Note: the PDK is modified. The flow below ran on ASAP7 with modified .lib files, in which the cells' delays, pin capacitances and power were randomly rescaled. The results are therefore not those of the original ASAP7. The other PDK files (.lef, .gds, wire RC) are unchanged.

<file path="src/rtl/btb_predictor.sv">
// Branch target buffer with a 2-bit bimodal direction counter per entry.
// The fetch-side lookup is purely combinational. Resolved branches arriving
// from MEM train the table on the next rising edge. Two saturating counters
// record predicted-taken lookups and reported mispredicts.
module btb_predictor #(
    parameter int ENTRIES  = 16,
    parameter int IDX_BITS = $clog2(ENTRIES)
) (
    input  logic        clk,
    input  logic        rst,
    input  logic [31:0] IF_addr,
    output logic        IF_prediction,
    output logic [31:0] BTB_target,
    input  logic        MEM_br_valid,
    input  logic [31:0] MEM_pc,
    input  logic        MEM_taken,
    input  logic [31:0] MEM_target,
    input  logic        MEM_mispredict,
    output logic [31:0] perf_pred_taken,
    output logic [31:0] perf_mispredict
);

    localparam int TAG_BITS = 32 - IDX_BITS - 2;

    // Direction counter encoding: 00 strong-NT, 01 weak-NT, 10 weak-T, 11 strong-T.
    localparam logic [1:0] CTR_RESET = 2'b01;
    localparam logic [1:0] CTR_ALLOC = 2'b10;
    localparam logic [1:0] CTR_MAX   = 2'b11;
    localparam logic [1:0] CTR_MIN   = 2'b00;

    logic                r_valid  [ENTRIES];
    logic [TAG_BITS-1:0] r_tag    [ENTRIES];
    logic [31:0]         r_target [ENTRIES];
    logic [1:0]          r_ctr    [ENTRIES];

    logic [31:0]         r_perf_pred;
    logic [31:0]         r_perf_mis;

    logic [IDX_BITS-1:0] w_if_idx;
    logic [TAG_BITS-1:0] w_if_tag;
    logic                w_if_hit;
    logic                w_if_pred;
    logic [31:0]         w_if_target;

    logic [IDX_BITS-1:0] w_mem_idx;
    logic [TAG_BITS-1:0] w_mem_tag;
    logic                w_mem_hit;
    logic [31:0]         w_mem_target;

    assign w_if_idx     = IF_addr[IDX_BITS+1:2];
    assign w_if_tag     = IF_addr[31:IDX_BITS+2];
    assign w_mem_idx    = MEM_pc[IDX_BITS+1:2];
    assign w_mem_tag    = MEM_pc[31:IDX_BITS+2];
    assign w_mem_target = {MEM_target[31:1], 1'b0};

    // Fetch lookup: reads only registered state, so a same-cycle update to the
    // same index is not visible until the following cycle.
    always_comb begin
        w_if_hit    = r_valid[w_if_idx] && (r_tag[w_if_idx] == w_if_tag);
        w_if_pred   = w_if_hit && r_ctr[w_if_idx][1];
        w_if_target = w_if_hit ? r_target[w_if_idx] : 32'h0;
    end

    // Hit test for the resolving branch against the entry it maps to.
    always_comb begin
        w_mem_hit = r_valid[w_mem_idx] && (r_tag[w_mem_idx] == w_mem_tag);
    end

    assign IF_prediction   = w_if_pred;
    assign BTB_target      = w_if_target;
    assign perf_pred_taken = r_perf_pred;
    assign perf_mispredict = r_perf_mis;

    // Table training: hits move the counter, taken misses allocate at weak-T,
    // not-taken misses leave the table alone. Reset overrides any update.
    always_ff @(posedge clk) begin
        if (rst) begin
            for (int i = 0; i < ENTRIES; i++) begin
                r_valid[i]  <= 1'b0;
                r_tag[i]    <= '0;
                r_target[i] <= 32'h0;
                r_ctr[i]    <= CTR_RESET;
            end
        end else if (MEM_br_valid) begin
            if (w_mem_hit) begin
                if (MEM_taken) begin
                    if (r_ctr[w_mem_idx] != CTR_MAX) begin
                        r_ctr[w_mem_idx] <= r_ctr[w_mem_idx] + 2'd1;
                    end
                    r_target[w_mem_idx] <= w_mem_target;
                end else if (r_ctr[w_mem_idx] != CTR_MIN) begin
                    r_ctr[w_mem_idx] <= r_ctr[w_mem_idx] - 2'd1;
                end
            end else if (MEM_taken) begin
                r_valid[w_mem_idx]  <= 1'b1;
                r_tag[w_mem_idx]    <= w_mem_tag;
                r_target[w_mem_idx] <= w_mem_target;
                r_ctr[w_mem_idx]    <= CTR_ALLOC;
            end
        end
    end

    // Performance counters, saturating at all-ones instead of wrapping.
    always_ff @(posedge clk) begin
        if (rst) begin
            r_perf_pred <= 32'h0;
            r_perf_mis  <= 32'h0;
        end else begin
            if (w_if_pred && (r_perf_pred != 32'hFFFF_FFFF)) begin
                r_perf_pred <= r_perf_pred + 32'd1;
            end
            if (MEM_br_valid && MEM_mispredict && (r_perf_mis != 32'hFFFF_FFFF)) begin
                r_perf_mis <= r_perf_mis + 32'd1;
            end
        end
    end

endmodule

</file>
<file path="config.mk">
export PLATFORM = asap7
export DESIGN_NAME = btb_predictor
export DESIGN_NICKNAME = d
export VERILOG_FILES = /design/src/rtl/btb_predictor.sv
export SDC_FILE = /design/constraint.sdc
export NUM_CORES = 2
export LEC_CHECK = 0
export BUFFER_PORTS_ARGS = -buffer_cell BUFx4_ASAP7_75t_R
export CAP_MARGIN = 15
export CORE_ASPECT_RATIO = 1.2
export CORE_MARGIN = 1.5
export CORE_UTILIZATION = 35
export CORNER = TC
export CTS_BUF_LIST = BUFx4_ASAP7_75t_R BUFx8_ASAP7_75t_R BUFx16f_ASAP7_75t_R
export CTS_CLUSTER_DIAMETER = 15
export DETAILED_ROUTE_END_ITERATION = 10
export GPL_TIMING_DRIVEN = 0
export PLACE_DENSITY = 0.62
export SLEW_MARGIN = 20
export SYNTH_ARGS = -nofsm -noshare
export SYNTH_HDL_FRONTEND = slang
export SYNTH_SLANG_ARGS = --single-unit
export TC_NLDM_LIB_FILES = /design/modified/asap7sc7p5t_AO_RVT_TT_nldm_211120.lib /design/modified/asap7sc7p5t_INVBUF_RVT_TT_nldm_220122.lib /design/modified/asap7sc7p5t_OA_RVT_TT_nldm_211120.lib /design/modified/asap7sc7p5t_SIMPLE_RVT_TT_nldm_211120.lib /design/modified/asap7sc7p5t_SEQ_RVT_TT_nldm_220123.lib
</file>
<file path="constraint.sdc">
# times in ps, capacitances in fF
create_clock -name clk -period 920 [get_ports clk]
set_input_delay 46 -clock clk [delete_from_list [all_inputs] [get_ports clk]]
set_output_delay 46 -clock clk [all_outputs]
set_load 5 [all_outputs]
</file>
<file path="asap7_excerpts/config.mk">
# Some lines of asap7/config.mk
# A value set with ?= is a default, which the design's own settings replace.
export DONT_USE_CELLS          = *x1p*_ASAP7* *xp*_ASAP7*
export DONT_USE_CELLS          += SDF* ICG*
export IO_PLACER_H             ?= M4
export IO_PLACER_V             ?= M5
export MIN_ROUTING_LAYER       ?= M2
export MIN_CLK_ROUTING_LAYER   ?= M4
export MAX_ROUTING_LAYER       ?= M7
</file>
<file path="asap7_excerpts/tech.lef">
# Some lines of asap7/lef/asap7_tech_1x_201209.lef
LAYER M2
  TYPE ROUTING ;
  DIRECTION HORIZONTAL ;
  WIDTH 0.018 ;
  PITCH 0.045 0.036 ;
END M2
LAYER M3
  TYPE ROUTING ;
  DIRECTION VERTICAL ;
  PITCH 0.036 ;
  WIDTH 0.018 ;
END M3
LAYER M4
  TYPE ROUTING ;
  DIRECTION HORIZONTAL ;
  PITCH 0.048 ;
  WIDTH 0.024 ;
END M4
LAYER M5
  TYPE ROUTING ;
  DIRECTION VERTICAL ;
  PITCH 0.048 ;
  WIDTH 0.024 ;
END M5
LAYER M6
  TYPE ROUTING ;
  DIRECTION HORIZONTAL ;
  PITCH 0.064 ;
  WIDTH 0.032 ;
END M6
LAYER M7
  TYPE ROUTING ;
  DIRECTION VERTICAL ;
  PITCH 0.064 ;
  WIDTH 0.032 ;
  TYPE ROUTING ;
  DIRECTION VERTICAL ;
END M7
# Some lines of asap7/lef/asap7sc7p5t_28_R_1x_220121a.lef
SITE asap7sc7p5t
  CLASS CORE ;
  SIZE 0.054 BY 0.270 ;
END asap7sc7p5t
</file>
<file path="asap7_excerpts/setRC.tcl">
# Some lines of asap7/setRC.tcl
# Resistance in kohm and capacitance in fF, per um of wire. Final timing uses extracted values instead.
set_layer_rc -layer M2 -resistance 4.62311E-02 -capacitance 1.84542E-01
set_layer_rc -layer M3 -resistance 3.63251E-02 -capacitance 1.53955E-01
set_layer_rc -layer M4 -resistance 2.03083E-02 -capacitance 1.89434E-01
set_layer_rc -layer M5 -resistance 1.93005E-02 -capacitance 1.71593E-01
set_layer_rc -layer M6 -resistance 1.18619E-02 -capacitance 1.76146E-01
set_layer_rc -layer M7 -resistance 1.25311E-02 -capacitance 1.47030E-01
set_wire_rc -signal -resistance 3.23151E-02 -capacitance 1.73323E-01
set_wire_rc -clock -resistance 5.13971E-02 -capacitance 1.44549E-01
</file>
<file path="asap7_excerpts/modified/cells.lib">
/* modified .lib: these are not the original PDK's values */
/* Excerpt of the modified library that the flow read. It holds, for a selection of cell families,
   the type with the most instances after synthesis. Some cells of the worst setup path after layout
   are included. Delay tables are given for some arcs of that path, cut to the rows and columns near
   its slews and loads. Of an arc's conditions, only those that set its delay on the path are kept.
   The other tables are samples, cut to their first index points. Units and nominal conditions, the
   same in each file, are given once. Everything else is left out. */
/* /design/modified/asap7sc7p5t_AO_RVT_TT_nldm_211120.lib (modified) */
library (asap7sc7p5t_AO_RVT_TT_nldm_211120) {
  delay_model : table_lookup;
  capacitive_load_unit (1,ff);
  leakage_power_unit : "1pW";
  time_unit : "1ps";
  voltage_unit : "1V";
  nom_voltage : 0.7;
  lu_table_template (delay_template_7x7_x1) {
    variable_1 : input_net_transition;
    variable_2 : total_output_net_capacitance;
  }
  power_lut_template (power_template_7x7_x1) {
    variable_1 : input_transition_time;
    variable_2 : total_output_net_capacitance;
  }
  cell (AO21x1_ASAP7_75t_R) {
    area : 0.08748;
    leakage_power () {
      value : 41.2532;
    }
    pin (Y) {
      direction : output;
      function : "(A1 * A2) + (B)";
      timing () {
        related_pin : "A1";
        timing_sense : positive_unate;
        timing_type : combinational;
        cell_fall (delay_template_7x7_x1) {
          index_1 ("80, 160, 320");
          index_2 ("2.88, 5.76");
          values ( \
            "60.8828, 73.869", \
            "75.3126, 88.381", \
            "96.2342, 109.703" \
          );
        }
      }
      internal_power () {
        related_pin : "B";
        when : "(!A1 * !A2)";
        rise_power (power_template_7x7_x1) {
          index_1 ("5, 10");
          index_2 ("0.72, 1.44");
          values ( \
            "0.0950077, 0.0988184", \
            "0.0910973, 0.0946928" \
          );
        }
      }
    }
    pin (A1) {
      direction : input;
      capacitance : 0.728393;
    }
    pin (A2) {
      direction : input;
      capacitance : 0.746726;
    }
    pin (B) {
      direction : input;
      capacitance : 0.747665;
    }
  }
}
/* /design/modified/asap7sc7p5t_INVBUF_RVT_TT_nldm_220122.lib (modified) */
library (asap7sc7p5t_INVBUF_RVT_TT_nldm_211120) {
  lu_table_template (delay_template_7x7_x1) {
    variable_1 : input_net_transition;
    variable_2 : total_output_net_capacitance;
  }
  cell (BUFx2_ASAP7_75t_R) {
    area : 0.0729;
    leakage_power () {
      value : 50.4776;
    }
    pin (Y) {
      direction : output;
      function : "A";
    }
    pin (A) {
      direction : input;
      capacitance : 0.726619;
    }
  }
  cell (BUFx4_ASAP7_75t_R) {
    area : 0.10206;
    pin (Y) {
      direction : output;
      function : "A";
      timing () {
        related_pin : "A";
        timing_sense : positive_unate;
        timing_type : combinational;
        cell_fall (delay_template_7x7_x1) {
          index_1 ("5, 10");
          index_2 ("11.52, 23.04");
          values ( \
            "61.6089, 79.2253", \
            "64.429, 82.1078" \
          );
        }
      }
    }
    pin (A) {
      direction : input;
      capacitance : 0.732701;
    }
  }
  cell (INVx1_ASAP7_75t_R) {
    area : 0.04374;
    leakage_power () {
      value : 33.2532;
    }
    pin (Y) {
      direction : output;
      function : "!A";
      timing () {
        related_pin : "A";
        timing_sense : negative_unate;
        timing_type : combinational;
        cell_rise (delay_template_7x7_x1) {
          index_1 ("5, 10, 20");
          index_2 ("0.72, 1.44, 2.88");
          values ( \
            "8.35765, 11.9079, 18.8464", \
            "10.5262, 14.0552, 20.9486", \
            "14.0278, 18.475, 25.6092" \
          );
        }
      }
    }
    pin (A) {
      direction : input;
      capacitance : 0.725316;
    }
  }
}
/* /design/modified/asap7sc7p5t_OA_RVT_TT_nldm_211120.lib (modified) */
library (asap7sc7p5t_OA_RVT_TT_nldm_211120) {
  lu_table_template (delay_template_7x7_x1) {
    variable_1 : input_net_transition;
    variable_2 : total_output_net_capacitance;
  }
  power_lut_template (power_template_7x7_x1) {
    variable_1 : input_transition_time;
    variable_2 : total_output_net_capacitance;
  }
  cell (OA211x2_ASAP7_75t_R) {
    area : 0.11664;
    leakage_power () {
      value : 53.8716;
    }
    pin (Y) {
      direction : output;
      function : "(A1 * B * C) + (A2 * B * C)";
      internal_power () {
        related_pin : "C";
        when : "(!A1 * A2 * B)";
        rise_power (power_template_7x7_x1) {
          index_1 ("5, 10, 20");
          index_2 ("1.44, 2.88");
          values ( \
            "0.158732, 0.163946", \
            "0.15707, 0.162401", \
            "0.155886, 0.160808" \
          );
        }
      }
    }
    pin (A1) {
      direction : input;
      capacitance : 0.571068;
    }
    pin (A2) {
      direction : input;
      capacitance : 0.604782;
    }
    pin (B) {
      direction : input;
      capacitance : 0.46076;
    }
    pin (C) {
      direction : input;
      capacitance : 0.473211;
    }
  }
  cell (OA21x2_ASAP7_75t_R) {
    area : 0.10206;
    pin (Y) {
      direction : output;
      function : "(A1 * B) + (A2 * B)";
      timing () {
        related_pin : "B";
        timing_sense : positive_unate;
        timing_type : combinational;
        when : "(A1 * !A2)";
        cell_rise (delay_template_7x7_x1) {
          index_1 ("10, 20, 40");
          index_2 ("2.88, 5.76");
          values ( \
            "42.5914, 52.8202", \
            "46.244, 56.4542", \
            "52.8158, 63.1155" \
          );
        }
      }
    }
    pin (A1) {
      direction : input;
      capacitance : 0.64898;
    }
    pin (A2) {
      direction : input;
      capacitance : 0.684322;
    }
    pin (B) {
      direction : input;
      capacitance : 0.670005;
    }
  }
}
/* /design/modified/asap7sc7p5t_SIMPLE_RVT_TT_nldm_211120.lib (modified) */
library (asap7sc7p5t_SIMPLE_RVT_TT_nldm_211120) {
  lu_table_template (delay_template_7x7_x1) {
    variable_1 : input_net_transition;
    variable_2 : total_output_net_capacitance;
  }
  cell (AND3x1_ASAP7_75t_R) {
    area : 0.08748;
    leakage_power () {
      value : 63.4788;
    }
    pin (Y) {
      direction : output;
      function : "(A * B * C)";
    }
    pin (A) {
      direction : input;
      capacitance : 0.648731;
    }
    pin (B) {
      direction : input;
      capacitance : 0.608317;
    }
    pin (C) {
      direction : input;
      capacitance : 0.607519;
    }
  }
  cell (AND3x2_ASAP7_75t_R) {
    area : 0.10206;
    pin (Y) {
      direction : output;
      function : "(A * B * C)";
      timing () {
        related_pin : "C";
        timing_sense : positive_unate;
        timing_type : combinational;
        cell_rise (delay_template_7x7_x1) {
          index_1 ("5, 10, 20");
          index_2 ("5.76, 11.52, 23.04");
          values ( \
            "39.7317, 52.047, 75.2912", \
            "40.7189, 53.0477, 76.2964", \
            "42.4822, 54.8021, 78.0484" \
          );
        }
      }
    }
    pin (A) {
      direction : input;
      capacitance : 0.649504;
    }
    pin (B) {
      direction : input;
      capacitance : 0.605886;
    }
    pin (C) {
      direction : input;
      capacitance : 0.642525;
    }
  }
  cell (NAND2x1_ASAP7_75t_R) {
    area : 0.08748;
    leakage_power () {
      value : 65.6896;
    }
    pin (Y) {
      direction : output;
      function : "(!A) + (!B)";
      timing () {
        related_pin : "A";
        timing_sense : negative_unate;
        timing_type : combinational;
        cell_rise (delay_template_7x7_x1) {
          index_1 ("5, 10");
          index_2 ("0.72, 1.44, 2.88");
          values ( \
            "13.1789, 16.9435, 24.286", \
            "15.3575, 19.2456, 26.5636" \
          );
        }
      }
    }
    pin (A) {
      direction : input;
      capacitance : 1.0991;
    }
    pin (B) {
      direction : input;
      capacitance : 1.09927;
    }
  }
  cell (NOR2x1_ASAP7_75t_R) {
    area : 0.08748;
    leakage_power () {
      value : 28.722;
    }
    pin (Y) {
      direction : output;
      function : "(!A * !B)";
      timing () {
        related_pin : "A";
        timing_sense : negative_unate;
        timing_type : combinational;
        cell_rise (delay_template_7x7_x1) {
          index_1 ("5, 10");
          index_2 ("0.72, 1.44");
          values ( \
            "10.7305, 13.9744", \
            "12.469, 15.7384" \
          );
        }
      }
    }
    pin (A) {
      direction : input;
      capacitance : 1.04141;
    }
    pin (B) {
      direction : input;
      capacitance : 1.05787;
    }
  }
  cell (OR3x1_ASAP7_75t_R) {
    area : 0.08748;
    leakage_power () {
      value : 55.3204;
    }
    pin (Y) {
      direction : output;
      function : "(A) + (B) + (C)";
      timing () {
        related_pin : "A";
        timing_sense : positive_unate;
        timing_type : combinational;
        cell_rise (delay_template_7x7_x1) {
          index_1 ("5, 10");
          index_2 ("0.72, 1.44");
          values ( \
            "14.6352, 18.0015", \
            "16.4784, 19.8384" \
          );
        }
      }
    }
    pin (A) {
      direction : input;
      capacitance : 0.721641;
    }
    pin (B) {
      direction : input;
      capacitance : 0.674736;
    }
    pin (C) {
      direction : input;
      capacitance : 0.675085;
    }
  }
  cell (TIELOx1_ASAP7_75t_R) {
    area : 0.04374;
    leakage_power () {
      value : 0.695348;
    }
    pin (L) {
      direction : output;
      function : "0";
    }
  }
  cell (XNOR2x2_ASAP7_75t_R) {
    area : 0.16038;
    leakage_power () {
      value : 170.307;
    }
    pin (Y) {
      direction : output;
      function : "(A * B) + (!A * !B)";
      timing () {
        related_pin : "B";
        timing_sense : negative_unate;
        timing_type : combinational;
        when : "!A";
        cell_rise (delay_template_7x7_x1) {
          index_1 ("40, 80");
          index_2 ("1.44, 2.88, 5.76");
          values ( \
            "50.4765, 54.9014, 62.9505", \
            "59.6382, 64.073, 72.0708" \
          );
        }
      }
    }
    pin (A) {
      direction : input;
      capacitance : 0.992108;
    }
    pin (B) {
      direction : input;
      capacitance : 0.959155;
    }
  }
}
/* /design/modified/asap7sc7p5t_SEQ_RVT_TT_nldm_220123.lib (modified) */
library (asap7sc7p5t_SEQ_RVT_TT_nldm_220123) {
  lu_table_template (delay_template_7x7) {
    variable_1 : input_net_transition;
    variable_2 : total_output_net_capacitance;
  }
  power_lut_template (passive_power_template_7x1) {
    variable_1 : input_transition_time;
  }
  cell (DFFHQNx1_ASAP7_75t_R) {
    area : 0.2916;
    leakage_power () {
      value : 82.7053;
    }
    pin (QN) {
      direction : output;
      function : "IQN";
      timing () {
        related_pin : "CLK";
        timing_sense : non_unate;
        timing_type : rising_edge;
        cell_rise (delay_template_7x7) {
          index_1 ("5, 10");
          index_2 ("0.72, 1.44, 2.88");
          values ( \
            "75.017, 82.8136, 95.5118", \
            "77.7781, 85.5835, 98.2845" \
          );
        }
      }
    }
    pin (CLK) {
      direction : input;
      capacitance : 0.455747;
      internal_power () {
        when : "(!D * !QN)";
        fall_power (passive_power_template_7x1) {
          index_1 ("5, 10, 20");
          values ( \
            "0.539407, 0.536181, 0.530636" \
          );
        }
      }
    }
    pin (D) {
      direction : input;
      capacitance : 0.536469;
    }
    ff (IQN,IQNN) {
      clocked_on : "CLK";
      next_state : "!D";
    }
  }
}
</file>
(results with the modified .lib)
# [The excerpt's cells in the synthesized netlist]
[synth_cell_usage] cell="DFFHQNx1" n=1024 total_area_um2=298.598
[synth_cell_usage] cell="BUFx2" n=715 total_area_um2=52.124
[synth_cell_usage] cell="AO21x1" n=670 total_area_um2=58.612
[synth_cell_usage] cell="NAND2x1" n=655 total_area_um2=57.299
[synth_cell_usage] cell="INVx1" n=650 total_area_um2=28.431
[synth_cell_usage] cell="OA211x2" n=636 total_area_um2=74.183
[synth_cell_usage] cell="OA21x2" n=605 total_area_um2=61.746
[synth_cell_usage] cell="NOR2x1" n=557 total_area_um2=48.726
[synth_cell_usage] cell="AND3x1" n=534 total_area_um2=46.714
[synth_cell_usage] cell="OR3x1" n=260 total_area_um2=22.745
[synth_cell_usage] cell="XNOR2x2" n=36 total_area_um2=5.774
[synth_cell_usage] cell="TIELOx1" n=1 total_area_um2=0.044
[synth_cell_usage] cell="other types (33)" n=1125 total_area_um2=133.757
[synth_cell_usage] cell="total" n=7468 total_area_um2=888.753

# [Slew, load and delay along the final worst setup path]
# With extracted wires. A load is pins plus wire; the timer also models wire resistance, so a delay can differ from the table's value at that load.
[layout_path_start] kind="input-to-output" port_arrival_ps=46.0
[layout_arcs] cell="BUFx4" pins="A to Y" edges="fall to fall" wire_delay_in_ps=0.1 in_slew_ps=0.2 load_fF=13.33 cell_delay_ps=57.3
[layout_arcs] cell="BUFx2" pins="A to Y" edges="fall to fall" wire_delay_in_ps=7.5 in_slew_ps=62.1 load_fF=14.67 cell_delay_ps=99.1
[layout_arcs] cell="BUFx2" pins="A to Y" edges="fall to fall" wire_delay_in_ps=4.3 in_slew_ps=100.8 load_fF=21.52 cell_delay_ps=131.2
[layout_arcs] cell="BUFx2" pins="A to Y" edges="fall to fall" wire_delay_in_ps=5.0 in_slew_ps=144.8 load_fF=19.43 cell_delay_ps=133.8
[layout_arcs] cell="AO21x1" pins="A1 to Y" edges="fall to fall" wire_delay_in_ps=4.8 in_slew_ps=137.9 load_fF=3.64 cell_delay_ps=74.4
[layout_arcs] cell="XNOR2x2" pins="B to Y" edges="fall to rise" wire_delay_in_ps=0.9 in_slew_ps=42.4 load_fF=1.26 cell_delay_ps=50.5
[layout_arcs] cell="AND3x2" pins="C to Y" edges="rise to rise" wire_delay_in_ps=0.1 in_slew_ps=16.8 load_fF=7.07 cell_delay_ps=43.8
[layout_arcs] cell="AND4x2" pins="C to Y" edges="rise to rise" wire_delay_in_ps=0.3 in_slew_ps=40.8 load_fF=16.36 cell_delay_ps=71.7
[layout_arcs] cell="BUFx6f" pins="A to Y" edges="rise to rise" wire_delay_in_ps=11.5 in_slew_ps=95.3 load_fF=3.80 cell_delay_ps=58.5
[layout_arcs] cell="OA21x2" pins="B to Y" edges="rise to rise" wire_delay_in_ps=0.2 in_slew_ps=21.9 load_fF=4.95 cell_delay_ps=53.4
[layout_arcs] cell="BUFx6f" pins="A to Y" edges="rise to rise" wire_delay_in_ps=2.1 in_slew_ps=46.3 load_fF=5.31 cell_delay_ps=47.8
[layout_capture] arrival_ps=904.6 t_required_ps=874.0 slack_ps=-30.6

(results with the modified .lib)
==> impl_metrics.json <==
{
  "syn_inst": 7468,
  "syn_area_per_cell_um2": 0.119,
  "netlist_area_um2": 889,
  "whs_ps": 21.4,
  "root_buffer": "BUFx16f",
  "viasPerCell": 9.49,
  "cp.arrival_ps": 905,
  "setup_viol": 43,
  "drive_above_1_share_pct": 34.5,
  "crit_type": "in2out",
  "wl_per_cell_um": 4.39,
  "finClkSkew_ps": 37.9,
  "place_congestion": 0.842,
  "clk-insertion-delay-late_ps": 205,
  "dr.pass1.iters": 6,
  "maxCapViolCount": 0,
  "cpPeakStageDelay_ps": 134,
  "overflow": 0,
  "post-dp-hpwl_um": 28100,
  "die-area_um2": 2850,
  "drtIter0Drc": 2161,
  "fin_nets": 8048,
  "worst-path-buf-inv": 6,
  "pin_count": 198,
  "violations": "setup timing",
  "crit_family": "buffers and inverters",
  "ctsHtreeMaxLevel": 2,
  "grtUsageTotal_pct": 14.9,
  "endpoint_kind": "output port",
  "port-buffer-count": 184,
  "slew_headroom_pct": 29.0,
  "core-area_um2": 2530,
  "grt_pass1_wl_um": 49000,
  "startpoint_type": "primary input",
  "fmax_ghz": 1.05,
  "hold_path.class": "in2reg",
  "ys_ff_latch": 1024,
  "worst_pin_slew_ps": 227,
  "cp_slowest_cell": "BUFx2",
  "period_minus_slack_ps": 951,
  "ys_seq_area_share_pct": 33.6,
  "initial_core_util_pct": 35.1,
  "tritoncts": "done",
  "cp_common_cell": "BUFx2",
  "critPathRequiredTime_ps": 874,
  "vias": 80674,
  "place_area_um2": 922,
  "remaining_drc_errors": 0,
  "num_rows": 204,
  "die_h_um": 58.2,
  "power_density_nw_per_um2": 2780,
  "synth-main-ff-cell": "DFFHQNx1",
  "crit_path_cell_trace": "BUFx4 -> BUFx2 -> BUFx2 -> BUFx2 -> AO21x1 -> XNOR2x2 -> AND3x2 -> AND4x2 -> BUFx6f -> OA21x2 -> BUFx6f",
  "outcome": "complete, but fails checks",
  "area_growth_pct": 8.62,
  "ys_types": 45,
  "routed_wirelength_um": 37300,
  "ant_nets": 0,
  "grt_max_degree": 29,
  "diodes": 0,
  "worst-path-max-fanout": 10,
  "p_total_mw": 2.68,
  "setup-tns-final_ps": -662,
  "cts.sinks": 1024,
  "syn_nets": 7569,
  "rsz0062_at_grt": "yes",
  "grt_pass1_vias": 67492,
  "finalHoldViolCount": 0,
  "finalMaxSlewViolations": 0,
  "setup_ws_ps": -30.6,
  "path_clk_slew_ps": 35,
  "die_w_um": 49,
  "num-fill-cells": 12498,
  "yosys_warnings": 1,
  "leakage_nw": 380,
  "synth_async_sr_flop_share_pct": 0,
  "numCtsBuffers": 49,
  "cts.path.max_buffers": 3,
  "dpl_worst_slack_ps": -205,
  "vdd_drop_max_mv": 2.66,
  "period_share_pct": 103,
  "fin_area_um2": 965
}
==> cells in the mapped netlist, types with 3 or more instances <==
master,number,area [µm²]
NAND2x2,14,2.04
AOI211x1,27,4.72
DFFHQNx1,1024,299
AND2x2,59,5.16
BUFx12f,3,0.787
AO33x2,5,0.729
BUFx3,77,6.74
OA33x2,7,1.02
INVx1,650,28.4
AOI22x1,4,0.583
OR4x1,55,5.61
AO31x2,3,0.700
OR3x1,260,22.7
AO32x1,285,33.2
XNOR2x2,36,5.77
BUFx2,715,52.1
BUFx4f,3,0.350
OR5x1,28,3.27
OR2x2,39,3.41
OA21x2,605,61.7
OAI21x1,322,37.6
OA22x2,6,0.875
NAND3x1,30,4.81
AND3x1,534,46.7
NAND2x1,655,57.3
NOR3x1,29,4.65
AO21x1,670,58.6
AO211x2,9,2.10
AND4x1,41,4.18
NOR2x1,557,48.7
OA31x2,4,0.875
BUFx6f,4,0.583
AOI21x1,21,2.45
XOR2x2,4,0.642
AND5x1,6,0.700
AO22x1,5,0.656
AOI221x1,3,0.612
AO221x1,20,2.92
OA211x2,636,74.2
OAI22x1,8,1.17
==> layout by cell type (no fill, tap or decap), types with 285 or more instances in the layout <==
cell and n:
NAND2x1 655, OA21x2 605, AND3x1 533, AO32x1 285, NOR2x1 557, DFFHQNx1 1023, INVx1 656, OAI21x1 322
AO21x1 670, OA211x2 636, BUFx2 877
==> where the power goes <==
group          internal [mW]  switching, mW  total (mW)
clock                  0.354          0.536       0.890
sequential              1.25         0.0158        1.27
combinational          0.174          0.353       0.528
total                   1.78          0.905        2.68
==> worst register-to-register path, stage by stage (launching register included) <==
cell and delay, ps:
DFFHQNx1 132, AND2x2 45, AO21x1 30, OA211x2 66, OA211x2 64, OR4x1 42
OR5x1 58, OR4x1 58, OR5x1 84, AND2x4 51, BUFx12f 59, NAND2x2 56
BUFx3 94, AO21x1 55
==> kinds of logic after synthesis <==
family | synth area share (%)
compound gates | 32.1
xor+xnor | 0.722
buf+inv | 10.0
flops | 33.6
other cells | 0.00492
simple gates | 23.6
==> layout make-up <==
type | count | area (µm²) | share of cell area [%]
buffer | 801 | 61.8 | 6.40
timing repair buffer | 428 | 38.8 | 4.02
inverter | 651 | 28.5 | 2.95
sequential | 1024 | 299 | 30.9
multi-input combinational | 4991 | 501 | 51.9
clock inverter | 36 | 4.53 | 0.470
tap | 511 | 14.9 | 1.54
clock buffer | 55 | 16.8 | 1.74
tie | 1 | 0.0437 | 0.00453
==> state kept, by name (all words and copies together), names as in the netlist <==
signal / flops
r_tag: 416
r_valid: 16
r_target: 496
perf_mispredict: 32
perf_pred_taken: 32
r_ctr: 32
==> worst paths after layout <==
check,startpoint,end,slack (ps),cells past startpoint
worst max-delay path,IF_addr[4],BTB_target[24],-31,11
worst min-delay path,MEM_pc[19],r_tag[7][13],21,5
worst max register to register,r_tag[11][15],r_tag[8][20],-17,13
worst min register to register,perf_mispredict[26],perf_mispredict[27],97,2
==> per-stage QoR <==
| step | std cells | util, % |
|---|---|---|
| 2_1_floorplan | 7468 | - |
| 3_3_place_gp | 8163 | 36.4 |
| 3_5_place_dp | 8163 | 36.4 |
| 4_1_cts | 8492 | 38.1 |
| 5_1_grt | 8498 | 38.1 |
| 6_report | 8498 | 38.1 |
==> routing by layer <==
layer	wire length (µm)	GRT usage [%]	vias to the layer above
M1	-	-	27096
M2	10800	28.5	43606
M3	17300	29.7	8100
M4	5530	6.57	1687
M5	3180	7.70	142
M6	255	0.511	43
M7	131	0.446	-
==> what timing repair did <==
action | CTS | global route
setup endpoints to repair | 32 | 36
resized for setup | 125 | 15
pin swaps | 25 | 4
endpoints found under the hold margin | 745 | 0
setup buffers | 30 | 6
gates cloned | 4 | 0
hold buffers | 205 | 0
Note: power is estimated with default switching activity, not from simulation.
